**config.mk**
```make
export PLATFORM = ihp-sg13g2
export DESIGN_NAME = fetch_stage
export DESIGN_NICKNAME = d
export VERILOG_FILES = /design/src/rtl/fetch_stage_pkg.sv /design/src/rtl/fetch_stage_if_id_reg.sv /design/src/rtl/fetch_stage.sv
export SDC_FILE = /design/constraint.sdc
export NUM_CORES = 1
export LEC_CHECK = 0
export BUFFER_PORTS_ARGS = -buffer_cell sg13g2_buf_4
export CORE_MARGIN = 20
export CORE_UTILIZATION = 55
export DETAILED_ROUTE_END_ITERATION = 8
export MAX_ROUTING_LAYER = Metal4
export PLACE_DENSITY = 0.83
export SLEW_MARGIN = 20
export SYNTH_ARGS = -nofsm -noshare
export SYNTH_HDL_FRONTEND = slang
export SYNTH_SLANG_ARGS = --single-unit
```
**constraint.sdc**
```tcl
create_clock -name clk -period 1.6 [get_ports clk]
set_input_delay 0.32 -clock clk [delete_from_list [all_inputs] [get_ports clk]]
set_output_delay 0.32 -clock clk [all_outputs]
set_load 0.02 [all_outputs]
```
**src/rtl/fetch_stage_pkg.sv**
```systemverilog
// Shared definitions for the instruction fetch stage: FSM state encoding,
// the bubble instruction and the instruction size used for PC stepping.
package fetch_stage_pkg;

    typedef enum logic [1:0] {
        REQ  = 2'd0,
        WAIT = 2'd1,
        HOLD = 2'd2
    } fetch_state_e;

    localparam logic [31:0] NOP_INSTR   = 32'h0000_0013;
    localparam int unsigned INSTR_BYTES = 4;

endpackage

```
**src/rtl/fetch_stage_if_id_reg.sv**
```systemverilog
// IF/ID pipeline register with a one-entry hold buffer for a response that
// arrives while decode is stalled.
module if_id_reg
    import fetch_stage_pkg::*;
#(
    parameter int ADDR_WIDTH = 32,
    parameter int DAT_WIDTH  = 32
) (
    input  logic                  clk,
    input  logic                  rst_n,
    input  logic                  i_flush,
    input  logic                  i_write,
    input  logic                  i_load_rsp,
    input  logic                  i_load_hold,
    input  logic                  i_capture,
    input  logic [DAT_WIDTH-1:0]  i_rsp_data,
    input  logic [ADDR_WIDTH-1:0] i_pc,
    input  logic [ADDR_WIDTH-1:0] i_pc4,
    output logic [DAT_WIDTH-1:0]  o_ins,
    output logic [ADDR_WIDTH-1:0] o_pc,
    output logic [ADDR_WIDTH-1:0] o_pc4,
    output logic                  o_valid
);

    logic [DAT_WIDTH-1:0] r_buf;

    // Park a stalled response until decode can accept it.
    always_ff @(posedge clk or negedge rst_n) begin
        if (!rst_n) begin
            r_buf <= '0;
        end else if (i_capture) begin
            r_buf <= i_rsp_data;
        end
    end

    // IF/ID update: flush wins, then a delivered instruction, then a bubble
    // when writable; otherwise hold. Bubbles keep the PC fields.
    always_ff @(posedge clk or negedge rst_n) begin
        if (!rst_n) begin
            o_ins   <= DAT_WIDTH'(NOP_INSTR);
            o_pc    <= '0;
            o_pc4   <= '0;
            o_valid <= 1'b0;
        end else if (i_flush) begin
            o_ins   <= DAT_WIDTH'(NOP_INSTR);
            o_valid <= 1'b0;
        end else if (i_load_rsp || i_load_hold) begin
            o_ins   <= i_load_rsp ? i_rsp_data : r_buf;
            o_pc    <= i_pc;
            o_pc4   <= i_pc4;
            o_valid <= 1'b1;
        end else if (i_write) begin
            o_ins   <= DAT_WIDTH'(NOP_INSTR);
            o_valid <= 1'b0;
        end
    end

endmodule

```
**src/rtl/fetch_stage.sv**
```systemverilog
// Instruction fetch stage: PC, single-outstanding-request memory FSM
// (REQ/WAIT/HOLD) and redirect handling. IF/ID lives in if_id_reg.
// Optional performance counters are enabled by defining FETCH_PERF_CNT_EN.
module fetch_stage
    import fetch_stage_pkg::*;
#(
    parameter int              ADDR_WIDTH = 32,
    parameter int              DAT_WIDTH  = 32,
    parameter [ADDR_WIDTH-1:0] RESET_PC   = 32'h0000_0000
) (
    input  logic                  clk,
    input  logic                  rst_n,
    input  logic                  PC_Write,
    input  logic                  IF_ID_Write,
    input  logic                  PCSrc_E,
    input  logic [ADDR_WIDTH-1:0] PC_Target_E,
    output logic                  imem_req_valid,
    input  logic                  imem_req_ready,
    output logic [ADDR_WIDTH-1:0] imem_req_addr,
    input  logic                  imem_rsp_valid,
    input  logic [DAT_WIDTH-1:0]  imem_rsp_data,
    output logic [DAT_WIDTH-1:0]  Ins_D,
    output logic [ADDR_WIDTH-1:0] PC_D,
    output logic [ADDR_WIDTH-1:0] PC_4D,
    output logic                  Valid_D
`ifdef FETCH_PERF_CNT_EN
    ,
    output logic [31:0]           stall_cnt,
    output logic [31:0]           flush_cnt
`endif
);

    fetch_state_e          r_state, w_state_nxt;
    logic [ADDR_WIDTH-1:0] r_pc, r_req_pc, w_req_pc4;
    logic                  r_drop, w_drop_nxt;
    logic                  w_stall, w_hs;
    logic                  w_load_rsp, w_load_hold, w_capture;

    // Request outputs and control decode; valid is forced low during reset.
    always_comb begin
        imem_req_valid = rst_n && (r_state == REQ);
        imem_req_addr  = r_pc;
        w_stall        = !(PC_Write && IF_ID_Write);
        w_hs           = imem_req_valid && imem_req_ready;
        w_req_pc4      = r_req_pc + ADDR_WIDTH'(INSTR_BYTES);
        w_load_rsp     = (r_state == WAIT) && imem_rsp_valid && !r_drop && !PCSrc_E && !w_stall;
        w_capture      = (r_state == WAIT) && imem_rsp_valid && !r_drop && !PCSrc_E && w_stall;
        w_load_hold    = (r_state == HOLD) && !PCSrc_E && !w_stall;
    end

    // Next-state and drop-flag logic; a flush with a request in flight marks
    // its response for discard instead of cancelling the bus transaction.
    always_comb begin
        w_state_nxt = r_state;
        w_drop_nxt  = r_drop;
        case (r_state)
            REQ: begin
                if (w_hs) begin
                    w_state_nxt = WAIT;
                    if (PCSrc_E) w_drop_nxt = 1'b1;
                end
            end
            WAIT: begin
                if (imem_rsp_valid) begin
                    if (r_drop || PCSrc_E) begin
                        w_state_nxt = REQ;
                        w_drop_nxt  = 1'b0;
                    end else if (w_stall) begin
                        w_state_nxt = HOLD;
                    end else begin
                        w_state_nxt = REQ;
                    end
                end else if (PCSrc_E) begin
                    w_drop_nxt = 1'b1;
                end
            end
            HOLD: begin
                if (PCSrc_E || !w_stall) w_state_nxt = REQ;
            end
            default: w_state_nxt = REQ;
        endcase
    end

    // State, drop flag and PC registers; redirect has priority on the PC.
    always_ff @(posedge clk or negedge rst_n) begin
        if (!rst_n) begin
            r_state  <= REQ;
            r_drop   <= 1'b0;
            r_pc     <= RESET_PC;
            r_req_pc <= RESET_PC;
        end else begin
            r_state <= w_state_nxt;
            r_drop  <= w_drop_nxt;
            if (w_hs) r_req_pc <= r_pc;
            if (PCSrc_E) begin
                r_pc <= PC_Target_E;
            end else if (w_load_rsp || w_load_hold) begin
                r_pc <= w_req_pc4;
            end
        end
    end

    if_id_reg #(
        .ADDR_WIDTH (ADDR_WIDTH),
        .DAT_WIDTH  (DAT_WIDTH)
    ) u_if_id (
        .clk         (clk),
        .rst_n       (rst_n),
        .i_flush     (PCSrc_E),
        .i_write     (IF_ID_Write),
        .i_load_rsp  (w_load_rsp),
        .i_load_hold (w_load_hold),
        .i_capture   (w_capture),
        .i_rsp_data  (imem_rsp_data),
        .i_pc        (r_req_pc),
        .i_pc4       (w_req_pc4),
        .o_ins       (Ins_D),
        .o_pc        (PC_D),
        .o_pc4       (PC_4D),
        .o_valid     (Valid_D)
    );

`ifdef FETCH_PERF_CNT_EN
    logic [31:0] r_stall_cnt, r_flush_cnt;

    // Count stalled cycles (HOLD, or WAIT without a response) and redirects.
    always_ff @(posedge clk or negedge rst_n) begin
        if (!rst_n) begin
            r_stall_cnt <= '0;
            r_flush_cnt <= '0;
        end else begin
            if (PCSrc_E) r_flush_cnt <= r_flush_cnt + 32'd1;
            if ((r_state == HOLD) || ((r_state == WAIT) && !imem_rsp_valid))
                r_stall_cnt <= r_stall_cnt + 32'd1;
        end
    end

    // Drive the counter ports.
    always_comb begin
        stall_cnt = r_stall_cnt;
        flush_cnt = r_flush_cnt;
    end
`endif

endmodule

```
==> summary.txt, run 1 <==
=====================================================================================
Outcome ................................................................ complete, but fails checks
Violations in the final reports ........................................ fanout limit
Worst Hold Class ....................................................... input port to flop
Initial detailed-routing violation count ...............................          466
Source-to-sink clock delay at the later pin of the worst-skew pair .....      0.37 ns
Detailed Route WL ......................................................     33820 um
Final antenna-violating net count ......................................            0
GRT Total Usage ........................................................       0.1424
Post-synthesis net count ...............................................          830
Starting utilization of the core area ..................................       0.5716
P_leak .................................................................     624.4 nW
Site Rows ..............................................................           43
Switching Share ........................................................       0.2086
Total number of cells along the worst setup path .......................            7
Total number of clock tree sinks .......................................          194
Cells on Worst Hold Path ...............................................            3
Distinct cell type count after synthesis ...............................           34
Number of max-fanout violations in the final report ....................            1
Post-route standard cell area excluding fillers ........................    20310 um2
Count of final max-slew check failures .................................            0
Wire length of the first global-routing pass ...........................     50770 um
HPWL after detailed placement ..........................................     26220 um
N_taps .................................................................            0
Port buffer count ......................................................          200
Synth Area per Inst ....................................................    20.56 um2
Fraction of the cycle the final worst path needs .......................       0.9509
Final weighted congestion in routability-driven placement ..............       0.6792
Internal power component ...............................................     12.80 mW
Net Sw Power ...........................................................     3.376 mW
Residual overflow from global routing ..................................            0
Top-level I/O count ....................................................          201
Highest fanout seen on the critical path ...............................            7
Max-Cap Viols ..........................................................            0
Max stage delay cell, worst path .......................................     dfrbpq_1
Required time of the critical path .....................................      1.85 ns
Synthesis warning total ................................................            1
Number of H-tree levels ................................................            5
Metal2 wire length .....................................................     18950 um
Routed via count .......................................................         6702
Placeable core region ..................................................    27310 um2
Destination of the critical timing path ................................ u_if_id.o_pc4[27]$_DFFE_PN0P_
Endpoint class of the critical path ....................................         flop
Slew of the pin with the lowest slew margin ............................    0.3055 ns
Count of cells along the worst register-to-register path ...............            7
Number of setup violations in the final report .........................            0
Setup repair after global routing missed its margin ....................          yes
Worst path cell trace .................................................. and3_1 -> nand4_1 -> buf_4 -> buf_2 -> nor4_2 -> xnor2_1 -> a21oi_1
Antenna violations before repair .......................................            0
Number of diodes added for antenna fixing ..............................            0
Count of endpoints failing hold in the final timing report .............            0
Part of the power in registers .........................................        0.556
Chip height ............................................................     208.5 um
Maximum clock path buffer count ........................................            3
Number of placed cells counting well taps ..............................         1019
Synth Cell Area ........................................................    15610 um2
Final cell count without fillers .......................................         1072
Iteration count of the initial detailed-routing pass ...................            4
Largest net degree at the start of global routing ......................           17
Flip-flop and latch count after synthesis ..............................          194
Clock period minus final worst setup slack .............................     1.521 ns
Max transition margin ..................................................       0.8782
Crit-path leading delay family ......................................... simple AND/OR/NAND/NOR gates
Detailed-route DRC error count .........................................            0
Largest vdd supply drop ................................................     25.27 mV
Peak per-stage delay on the critical path ..............................      0.26 ns
Placed cell areas ......................................................    18740 um2
Wire length per cell ...................................................     31.55 um
Worst setup slack for register-to-register paths .......................      0.08 ns
WL Metal4 ..............................................................       987 um
Worst clock skew .......................................................  0.005856 ns
Share of power burned in the clock network .............................        0.273
Share of power burned in combinational logic ...........................        0.171
Floorplan die width ....................................................     208.5 um
Worst Path Arrival .....................................................      1.77 ns
Prevailing post-synth register cell ....................................     dfrbpq_1
Power density of the placed cells ...................................... 796.9 nW/um2
CTS tree ...............................................................         done
RR Startpoint .......................................................... r_req_pc[7]$_DFFE_PN0P_
Setup crit start ....................................................... r_req_pc[7]$_DFFE_PN0P_
Detailed-routed wire length on Metal3 ..................................     13880 um
Instance count of the mapped netlist ...................................          759
Number of vias per cell after detailed routing .........................        6.252
Achievable clock frequency .............................................   0.6573 GHz
Final-layout setup total negative slack ................................         0 ns
PnR Total Power ........................................................     16.18 mW
Number of global-route vias before repair ..............................         6953
Area of the die ........................................................    43450 um2
Sequential share of the synthesized area ...............................       0.6090
Filler Cells Inserted ..................................................         1089
Capture instance of the worst register-to-register path ................ u_if_id.o_pc4[27]$_DFFE_PN0P_
Final Util .............................................................       0.7436
CTS buffer count .......................................................           49
CP bufs+invs ...........................................................            2
Worst Setup Start Kind .................................................         flop
Type of the worst setup path ........................................... flop to flop
Clock-pin slew of the registers on the worst-case setup and hold paths .      0.03 ns
CTS Root Buffer Type ...................................................        buf_8
Layout cell share with drive strength beyond 1 .........................       0.2733
Signed area change from the synthesized netlist to the final layout ....       30.10%
Nets ...................................................................         1143
=====================================================================================
-- how the worst min path moves through the flow --
| stage | start | end | slack (ns) |
|---|---|---|---|
| floorplan | u_if_id.o_ins[0]$_DFFE_PN1P_ | u_if_id.o_ins[0]$_DFFE_PN1P_ | 0.26 |
| global placement | u_if_id.o_ins[1]$_DFFE_PN1P_ | u_if_id.o_ins[1]$_DFFE_PN1P_ | 0.27 |
| detailed placement | u_if_id.o_ins[0]$_DFFE_PN1P_ | u_if_id.o_ins[0]$_DFFE_PN1P_ | 0.28 |
| CTS | PC_Target_E[16] | imem_req_addr[16]$_DFFE_PN0P_ | 0.08 |
| global route | PC_Target_E[13] | imem_req_addr[13]$_DFFE_PN0P_ | 0.09 |
| finish | PC_Target_E[14] | imem_req_addr[14]$_DFFE_PN0P_ | 0.11 |
-- what timing repair did --
action / 4_1_cts / 5_1_grt
gates resized for setup: 1 / 3
pin swaps: 1 / 4
setup endpoints to repair: 2 / 11
setup buffers: 0 / 2
hold buffers: 0 / 0
-- cells by family (layout without fill, tap and decap cells) --
kind of cell    count (synthesis)  count (layout)  share of synthesized area
compound gates                184             184                     0.1143
xor+xnor                       27              27                    0.02511
buf+inv                       124             437                    0.07371
flops                         194             194                     0.6090
mux                            75              75                    0.08743
simple gates                  155             155                    0.09046
-- power groups by stage --
stage | Combinational (mW) | Sequential (mW) | Clock (mW)
final | 2.76 | 9.00 | 4.42
after global placement | 2.70 | 9.01 | 0
after CTS | 2.80 | 9.01 | 4.45
after detailed placement | 2.78 | 9.04 | 0
after global routing | 2.98 | 9.11 | 4.65
after floorplan | 1.14 | 9.23 | 0
-- sequential cells by signal (all words and copies together), names as in the netlist --
register and cells:
u_if_id.o_valid 1, u_if_id.o_pc 30, r_req_pc 32, u_if_id.r_buf 32
u_if_id.o_pc4 32, u_if_id.o_ins 32, imem_req_addr 32, r_drop 1
r_state 2
-- cell usage in the layout, fill, tap and decap left out, drive strengths merged --
cell type / count
a21o: 2
a21oi: 30
a221oi: 1
a22oi: 57
and2: 3
and3: 1
and4: 6
buf: 374
dfrbpq: 194
inv: 63
mux2: 75
nand2: 46
nand2b: 2
nand3: 6
nand3b: 1
nand4: 8
nor2: 33
nor2b: 23
nor3: 10
nor4: 14
o21ai: 94
or2: 1
or4: 1
xnor2: 20
xor2: 7
-- per-stage QoR --
stage	hold slack [ns]	worst slack [ns]
3_3_place_gp	0.2733	0.09423
4_1_cts	0.08238	0.006783
3_5_place_dp	0.2762	0.006028
6_report	0.1114	0.07857
5_1_grt	0.08529	-0.01053
2_1_floorplan	0.2625	0.3572
-- layer usage --
| layer | share of wire | global-route usage |
|---|---|---|
| Metal5 | 0 | - |
| Metal4 | 0.029 | 0.002886 |
| Metal3 | 0.41 | 0.1505 |
| Metal2 | 0.56 | 0.2714 |
-- synthesized netlist by cell type, types with 2 or more instances --
master	n	area, um2
dfrbpq_1	194	9504
o21ai_1	94	852.8
mux2_1	73	1325
inv_1	61	332.0
a22oi_1	57	618.4
nand2_1	45	326.6
nor2_1	33	239.5
a21oi_1	30	272.2
buf_1	23	166.9
nor2b_1	23	208.7
xnor2_1	20	290.3
buf_2	16	145.2
buf_8	14	330.2
nor4_1	11	119.8
buf_4	9	130.6
nand4_1	8	87.09
nor3_1	7	63.50
xor2_1	7	101.6
nand3_1	6	54.43
and2_1	3	27.22
and4_1	3	43.55
and4_2	3	48.99
nor3_2	3	48.99
nor4_2	3	65.32
a21o_1	2	25.40
mux2_2	2	39.92
nand2b_1	2	18.14
-- worst reg2reg max path: stages, from the launching register on --
cell and delay [ns]:
dfrbpq_1 0.26, and3_1 0.17, nand4_1 0.19, buf_4 0.15
buf_2 0.13, nor4_2 0.19, xnor2_1 0.20, a21oi_1 0.10
-- final cells by class --
cell class / count / area, um2 / share of cell area
multi-input cells: 441 / 4986 / 0.2456
repair buffers: 325 / 3968 / 0.1954
inverters: 61 / 332.0 / 0.01635
clock buffers: 49 / 1504 / 0.07408
clock inverters: 2 / 10.89 / 0.0005361
flip-flops and latches: 194 / 9504 / 0.4681
Note: power is estimated with default switching activity, not from simulation.
==> run 2: changes to the inputs <==
Clock period 1.6 ns to 1.8 ns, I/O delays scaled along.
==> run 2 against run 1 <==
Effect of this change: the run still ends with fanout limit unresolved; non-clock buffer count shrank 15; worst setup slack gained 0.13 ns; register-to-register slack gained 0.13 ns; critical path depth shrank 1; critical endpoint is now u_if_id.r_buf[15]$_DFFE_PN0P_; largest power group unchanged.
==> summary.txt, run 2 (synthesis gave the netlist of run 1 again) <==
=====================================================================================
Capture instance of the worst register-to-register path ................ u_if_id.r_buf[15]$_DFFE_PN0P_
Floorplan die width ....................................................     208.5 um   unchanged
Cells on Worst Hold Path ...............................................            3   unchanged
Worst setup slack for register-to-register paths .......................      0.20 ns   +0.13 ns
Port buffer count ......................................................          200   unchanged
WL Metal4 ..............................................................       785 um   -20%
Endpoint class of the critical path ....................................         flop
Placeable core region ..................................................    27310 um2   unchanged
Detailed Route WL ......................................................     32950 um   -2.6%
Count of final max-slew check failures .................................            0   unchanged
Worst Hold Class ....................................................... input port to flop
Final weighted congestion in routability-driven placement ..............       0.6717   -1.1%
Worst path cell trace .................................................. nand3b_1 -> nor3_2 -> and2_2 -> buf_4 -> buf_1 -> mux2_1
Nets ...................................................................         1128   -1.3%
Number of H-tree levels ................................................            5   unchanged
Initial detailed-routing violation count ...............................          352   -24%
Iteration count of the initial detailed-routing pass ...................            4   unchanged
Worst Setup Start Kind .................................................         flop
Slew of the pin with the lowest slew margin ............................    0.4071 ns   +0.1016 ns
Count of cells along the worst register-to-register path ...............            6   -1
Max stage delay cell, worst path .......................................       and2_2
Violations in the final reports ........................................ fanout limit
Worst Hold Launch ...................................................... PC_Target_E[16]
Wire length per cell ...................................................     31.17 um   -1.2%
Maximum clock path buffer count ........................................            3   unchanged
Final antenna-violating net count ......................................            0   unchanged
Residual overflow from global routing ..................................            0   unchanged
GRT Total Usage ........................................................       0.1406   -0.001759
CTS tree ...............................................................         done
Max transition margin ..................................................       0.8377   -0.04053
Signed area change from the synthesized netlist to the final layout ....       28.68%
Worst clock skew .......................................................  0.008224 ns   +0.002369 ns
Number of diodes added for antenna fixing ..............................            0   unchanged
Final cell count without fillers .......................................         1057   -1.4%
Detailed-route DRC error count .........................................            0   unchanged
Number of vias per cell after detailed routing .........................        6.176   -1.2%
CTS buffer count .......................................................           49   unchanged
RR Startpoint .......................................................... r_state[1]$_DFFE_PN0P_
Largest net degree at the start of global routing ......................           17   unchanged
Number of placed cells counting well taps ..............................         1006   -1.3%
N_taps .................................................................            0   unchanged
Source-to-sink clock delay at the later pin of the worst-skew pair .....      0.37 ns   about the same
Required time of the critical path .....................................      2.05 ns   +0.20 ns
Clock period minus final worst setup slack .............................     1.596 ns   +0.07487 ns
Achievable clock frequency .............................................   0.6265 GHz   -4.7%
Wire length of the first global-routing pass ...........................     50030 um   -1.5%
Type of the worst setup path ........................................... flop to flop
Outcome ................................................................ complete, but fails checks
Highest-count cells in the layout ignoring fill and taps ............... buf_4 (202), dfrbpq_1 (194), o21ai_1 (94)
Hold Path Sink ......................................................... imem_req_addr[16]$_DFFE_PN0P_
Fraction of the cycle the final worst path needs .......................       0.8868   -0.06406
Site Rows ..............................................................           43   unchanged
Total number of clock tree sinks .......................................          194   unchanged
Post-cts gate resize count .............................................            0   -1
Setup repair after global routing missed its margin ....................           no
CTS Root Buffer Type ...................................................        buf_8
Highest fanout seen on the critical path ...............................            8   +1
Worst Path Arrival .....................................................      1.84 ns   +0.07 ns
PnR Total Power ........................................................     14.38 mW   -11%
Number of setup violations in the final report .........................            0   unchanged
Max-Cap Viols ..........................................................            0   unchanged
Layout cell share with drive strength beyond 1 .........................       0.2668   -0.006528
HPWL after detailed placement ..........................................     25890 um   -1.2%
Largest vdd supply drop ................................................     12.18 mV   -52%
Power density of the placed cells ...................................... 716.1 nW/um2   -10%
Routed via count .......................................................         6528   -2.6%
Count of endpoints failing hold in the final timing report .............            0   unchanged
Post-CTS Setup Bufs ....................................................            0   unchanged
Clock-pin slew of the registers on the worst-case setup and hold paths .      0.03 ns   about the same
Hold Worst Slack .......................................................    0.1558 ns   +0.04443 ns
P_leak .................................................................     634.8 nW   +1.7%
Antenna violations before repair .......................................            0   unchanged
Cts-stage hold buffer count ............................................            0   unchanged
Detailed-routed wire length on Metal3 ..................................     14100 um   +1.6%
Peak per-stage delay on the critical path ..............................      0.25 ns   about the same
Area of the die ........................................................    43450 um2   unchanged
Chip height ............................................................     208.5 um   unchanged
Top-level I/O count ....................................................          201   unchanged
Most common cell after layout, fill and taps aside .....................        buf_4
Metal2 wire length .....................................................     18060 um   -4.7%
Number of max-fanout violations in the final report ....................            1   unchanged
Starting utilization of the core area ..................................       0.5716   unchanged
Number of global-route vias before repair ..............................         6945   -0.12%
=====================================================================================
[run 2: cell count changes in the layout (fill, tap and decap cells not counted)]
cell    delta
buf_1      -6
buf_4      -4
buf_8      -3
nor4_1     +3
nor4_2     -3
buf_2      -2
and2_1     -1
and2_2     +1
[run 2: area by class of cell]
cell class | count | area [um2]
Clock buffer | 49 | 1504
Sequential cell | 194 | 9504
Clock inverter | 2 | 10.89
Fill cell | 1125 | 7223
Inverter | 61 | 332.0
Timing Repair Buffer | 310 | 3778
Multi-Input combinational cell | 441 | 4955
[run 2: report_power, final]
| group | total [mW] | internal, mW | switching, mW |
|---|---|---|---|
| clock network | 3.95 | 2.64 | 1.31 |
| logic | 2.41 | 1.28 | 1.14 |
| registers | 8.02 | 7.45 | 0.569 |
| total | 14.4 | 11.4 | 3.02 |
[run 2: per-layer routing]
layer / share of wire / vias up / track usage
Metal1: - / 3374 / -
Metal2: 0.55 / 3025 / 0.2615
Metal3: 0.43 / 129 / 0.1547
Metal4: 0.024 / 0 / 0.001752
Metal5: 0 / - / -
[run 2: critical path, delay by kind of cell, from the launching register on]
| kind | cells | cell delay (ns) |
|---|---|---|
| muxes | 1 | 0.22 |
| and+or+nand+nor | 3 | 0.68 |
| buffers and inverters | 2 | 0.34 |
| DFF | 1 | 0.24 |
[run 2: metrics by stage]
step	instance area (um2)	util	setup TNS (ns)	setup WS, ns
4_1_cts	20080	0.7354	0	0.1026
5_1_grt	20080	0.7355	0	0.05537
6_report	20080	0.7355	0	0.2037
3_3_place_gp	18560	0.6797	0	0.1841
2_1_floorplan	15610	-	0	0.5328
3_5_place_dp	18570	0.6799	-0.1091	-0.02447
[run 2: worst max path at each step]
stage | from | endpoint | slack, ns
floorplan | PCSrc_E | u_if_id.o_ins[10]$_DFFE_PN0P_ | 0.53
global placement | IF_ID_Write | imem_req_addr[31]$_DFFE_PN0P_ | 0.18
detailed placement | imem_rsp_valid | u_if_id.r_buf[15]$_DFFE_PN0P_ | -0.02
CTS | r_state[1]$_DFFE_PN0P_ | u_if_id.r_buf[15]$_DFFE_PN0P_ | 0.10
global route | r_req_pc[4]$_DFFE_PN0P_ | u_if_id.o_pc4[25]$_DFFE_PN0P_ | 0.06
finish | r_state[1]$_DFFE_PN0P_ | u_if_id.r_buf[15]$_DFFE_PN0P_ | 0.20
==> run 3: changes to the inputs <==
Settings changed: REMOVE_ABC_BUFFERS set to 1.
==> run 3 against run 2 <==
Effect of this change: die area is the same; the run still ends with fanout limit unresolved; highest routed layer unchanged; power down 0.19%; sequential share of layout area fell by 0.23 points; clock skew is 0.0015 ns lower.
==> summary.txt, run 3 (synthesis gave the netlist of run 1 again) <==
=====================================================================================
Filler Cells Inserted ..................................................         1088   -3.3%
Initial detailed-routing violation count ...............................          334   -5.1%
Post-cts gate resize count .............................................            0   unchanged
Final-layout setup total negative slack ................................         0 ns   unchanged
Number of setup violations in the final report .........................            0   unchanged
Most common cell after layout, fill and taps aside .....................        buf_4
Starting utilization of the core area ..................................       0.5716   unchanged
Required time of the critical path .....................................      2.04 ns   about the same
Number of H-tree levels ................................................            5   unchanged
Largest net degree at the start of global routing ......................           17   unchanged
Cts-stage hold buffer count ............................................            0   unchanged
Highest-count cells in the layout ignoring fill and taps ............... buf_4 (208), dfrbpq_1 (194), buf_1 (97)
CTS buffer count .......................................................           49   unchanged
Achievable clock frequency .............................................   0.6383 GHz   +1.9%
Final antenna-violating net count ......................................            0   unchanged
Cells on Worst Hold Path ...............................................            3   unchanged
Site Rows ..............................................................           43   unchanged
P_leak .................................................................     633.7 nW   -0.17%
CTS tree ...............................................................         done
Maximum clock path buffer count ........................................            3   unchanged
Highest fanout seen on the critical path ...............................            7   -1
Floorplan die width ....................................................     208.5 um   unchanged
Iteration count of the initial detailed-routing pass ...................            4   unchanged
Number of global-route vias before repair ..............................         6950   +0.072%
Total number of clock tree sinks .......................................          194   unchanged
Number of vias per cell after detailed routing .........................        6.202   +0.43%
Port buffer count ......................................................          200   unchanged
Detailed-route DRC error count .........................................            0   unchanged
Wire length of the first global-routing pass ...........................     49690 um   -0.68%
Post-CTS Setup Bufs ....................................................            0   unchanged
Residual overflow from global routing ..................................            0   unchanged
Clock-pin slew of the registers on the worst-case setup and hold paths .      0.03 ns   about the same
Detailed Route WL ......................................................     32990 um   +0.12%
HPWL after detailed placement ..........................................     25480 um   -1.6%
Nets ...................................................................         1133   +0.44%
Chip height ............................................................     208.5 um   unchanged
Source-to-sink clock delay at the later pin of the worst-skew pair .....      0.37 ns   about the same
Outcome ................................................................ complete, but fails checks
Count of endpoints failing hold in the final timing report .............            0   unchanged
Endpoint class of the critical path ....................................         flop
Antenna violations before repair .......................................            0   unchanged
Final weighted congestion in routability-driven placement ..............       0.7353   +9.5%
Count of cells along the worst register-to-register path ...............            7   +1
Top-level I/O count ....................................................          201   unchanged
PnR Total Power ........................................................     14.35 mW   -0.19%
Largest vdd supply drop ................................................     6.841 mV   -44%
Clock period minus final worst setup slack .............................     1.567 ns   -0.02972 ns
Type of the worst setup path ........................................... flop to flop
Power density of the placed cells ...................................... 711.3 nW/um2   -0.67%
Worst Path Arrival .....................................................      1.81 ns   -0.03 ns
Violations in the final reports ........................................ fanout limit
Max transition margin ..................................................       0.8309   -0.006728
Count of final max-slew check failures .................................            0   unchanged
Number of diodes added for antenna fixing ..............................            0   unchanged
Max-Cap Viols ..........................................................            0   unchanged
Signed area change from the synthesized netlist to the final layout ....       29.30%
Worst Setup Start Kind .................................................         flop
Worst clock skew .......................................................  0.006704 ns   -0.001520 ns
Layout cell share with drive strength beyond 1 .........................       0.2637   -0.003139
Slew of the pin with the lowest slew margin ............................    0.4239 ns   +0.01687 ns
Number of max-fanout violations in the final report ....................            1   unchanged
CTS Root Buffer Type ...................................................        buf_8
Setup repair after global routing missed its margin ....................           no
Area of the die ........................................................    43450 um2   unchanged
Fraction of the cycle the final worst path needs .......................       0.8703   -0.01651
Placeable core region ..................................................    27310 um2   unchanged
Routed via count .......................................................         6587   +0.90%
Wire length per cell ...................................................     31.06 um   -0.35%
GRT Total Usage ........................................................       0.1402   -0.0004398
N_taps .................................................................            0   unchanged
Worst Hold Class ....................................................... input port to flop
=====================================================================================
-- run 3: cell count changes in the layout (fill, tap and decap cells not counted) --
cell,previous run,this run
and2_2,1,0
buf_4,202,208
buf_2,16,6
buf_1,90,97
buf_8,35,37
and2_1,2,3
nor2_2,0,1
nor2_1,33,32
-- run 3: where the power goes --
| part | internal (mW) | switching (mW) | total (mW) |
|---|---|---|---|
| clock network | 2.64 | 1.28 | 3.92 |
| logic | 1.28 | 1.12 | 2.40 |
| registers | 7.45 | 0.578 | 8.03 |
-- run 3: metrics by stage --
step	util	instances	hold WS (ns)	instance area [um2]	setup WS [ns]
after global routing	0.7390	1062	0.1273	20180	0.09484
after global placement	0.6834	1011	0.2738	18660	-0.05095
final	0.7390	1062	0.1537	20180	0.2334
after detailed placement	0.6834	1011	0.2790	18660	-0.03469
after CTS	0.7389	1062	0.1386	20180	0.1173
after floorplan	-	696	0.2625	14790	-1.892
-- run 3: area by class of cell --
type	count	area (um2)	share of cell area
Sequential cell	194	9504	0.4710
Multi-Input combinational cell	441	4957	0.2456
Timing Repair Buffer	315	3872	0.1919
Clock buffer	49	1504	0.07454
Inverter	61	332.0	0.01645
Clock inverter	2	10.89	0.0005395
-- run 3: path summary, 6_finish.rpt --
kind / start / to / slack (ns)
worst min-delay path: PC_Target_E[14] / imem_req_addr[14]$_DFFE_PN0P_ / 0.15
worst max register to register: r_req_pc[3]$_DFFE_PN0P_ / u_if_id.o_pc4[25]$_DFFE_PN0P_ / 0.23
min in group asynchronous: rst_n / u_if_id.o_pc4[3]$_DFFE_PN0P_ / 0.20
worst max-delay path: r_req_pc[3]$_DFFE_PN0P_ / u_if_id.o_pc4[25]$_DFFE_PN0P_ / 0.23
max in group asynchronous: rst_n / u_if_id.o_ins[12]$_DFFE_PN0P_ / 0.65
worst min register to register: u_if_id.o_ins[0]$_DFFE_PN1P_ / u_if_id.o_ins[0]$_DFFE_PN1P_ / 0.29
-- run 3: worst max-delay path: stages (launching register included) --
cell      delay, ns
dfrbpq_1       0.25
and4_1         0.22
nand4_1        0.11
buf_1          0.17
buf_1          0.15
nor4_1         0.24
xnor2_1        0.20
a21oi_1        0.10
-- run 3: per-layer routing --
metal   track usage  wire length [um]
Metal2       0.2515             17270
Metal3       0.1618             14800
Metal4     0.001134               918
Metal5            -                 0
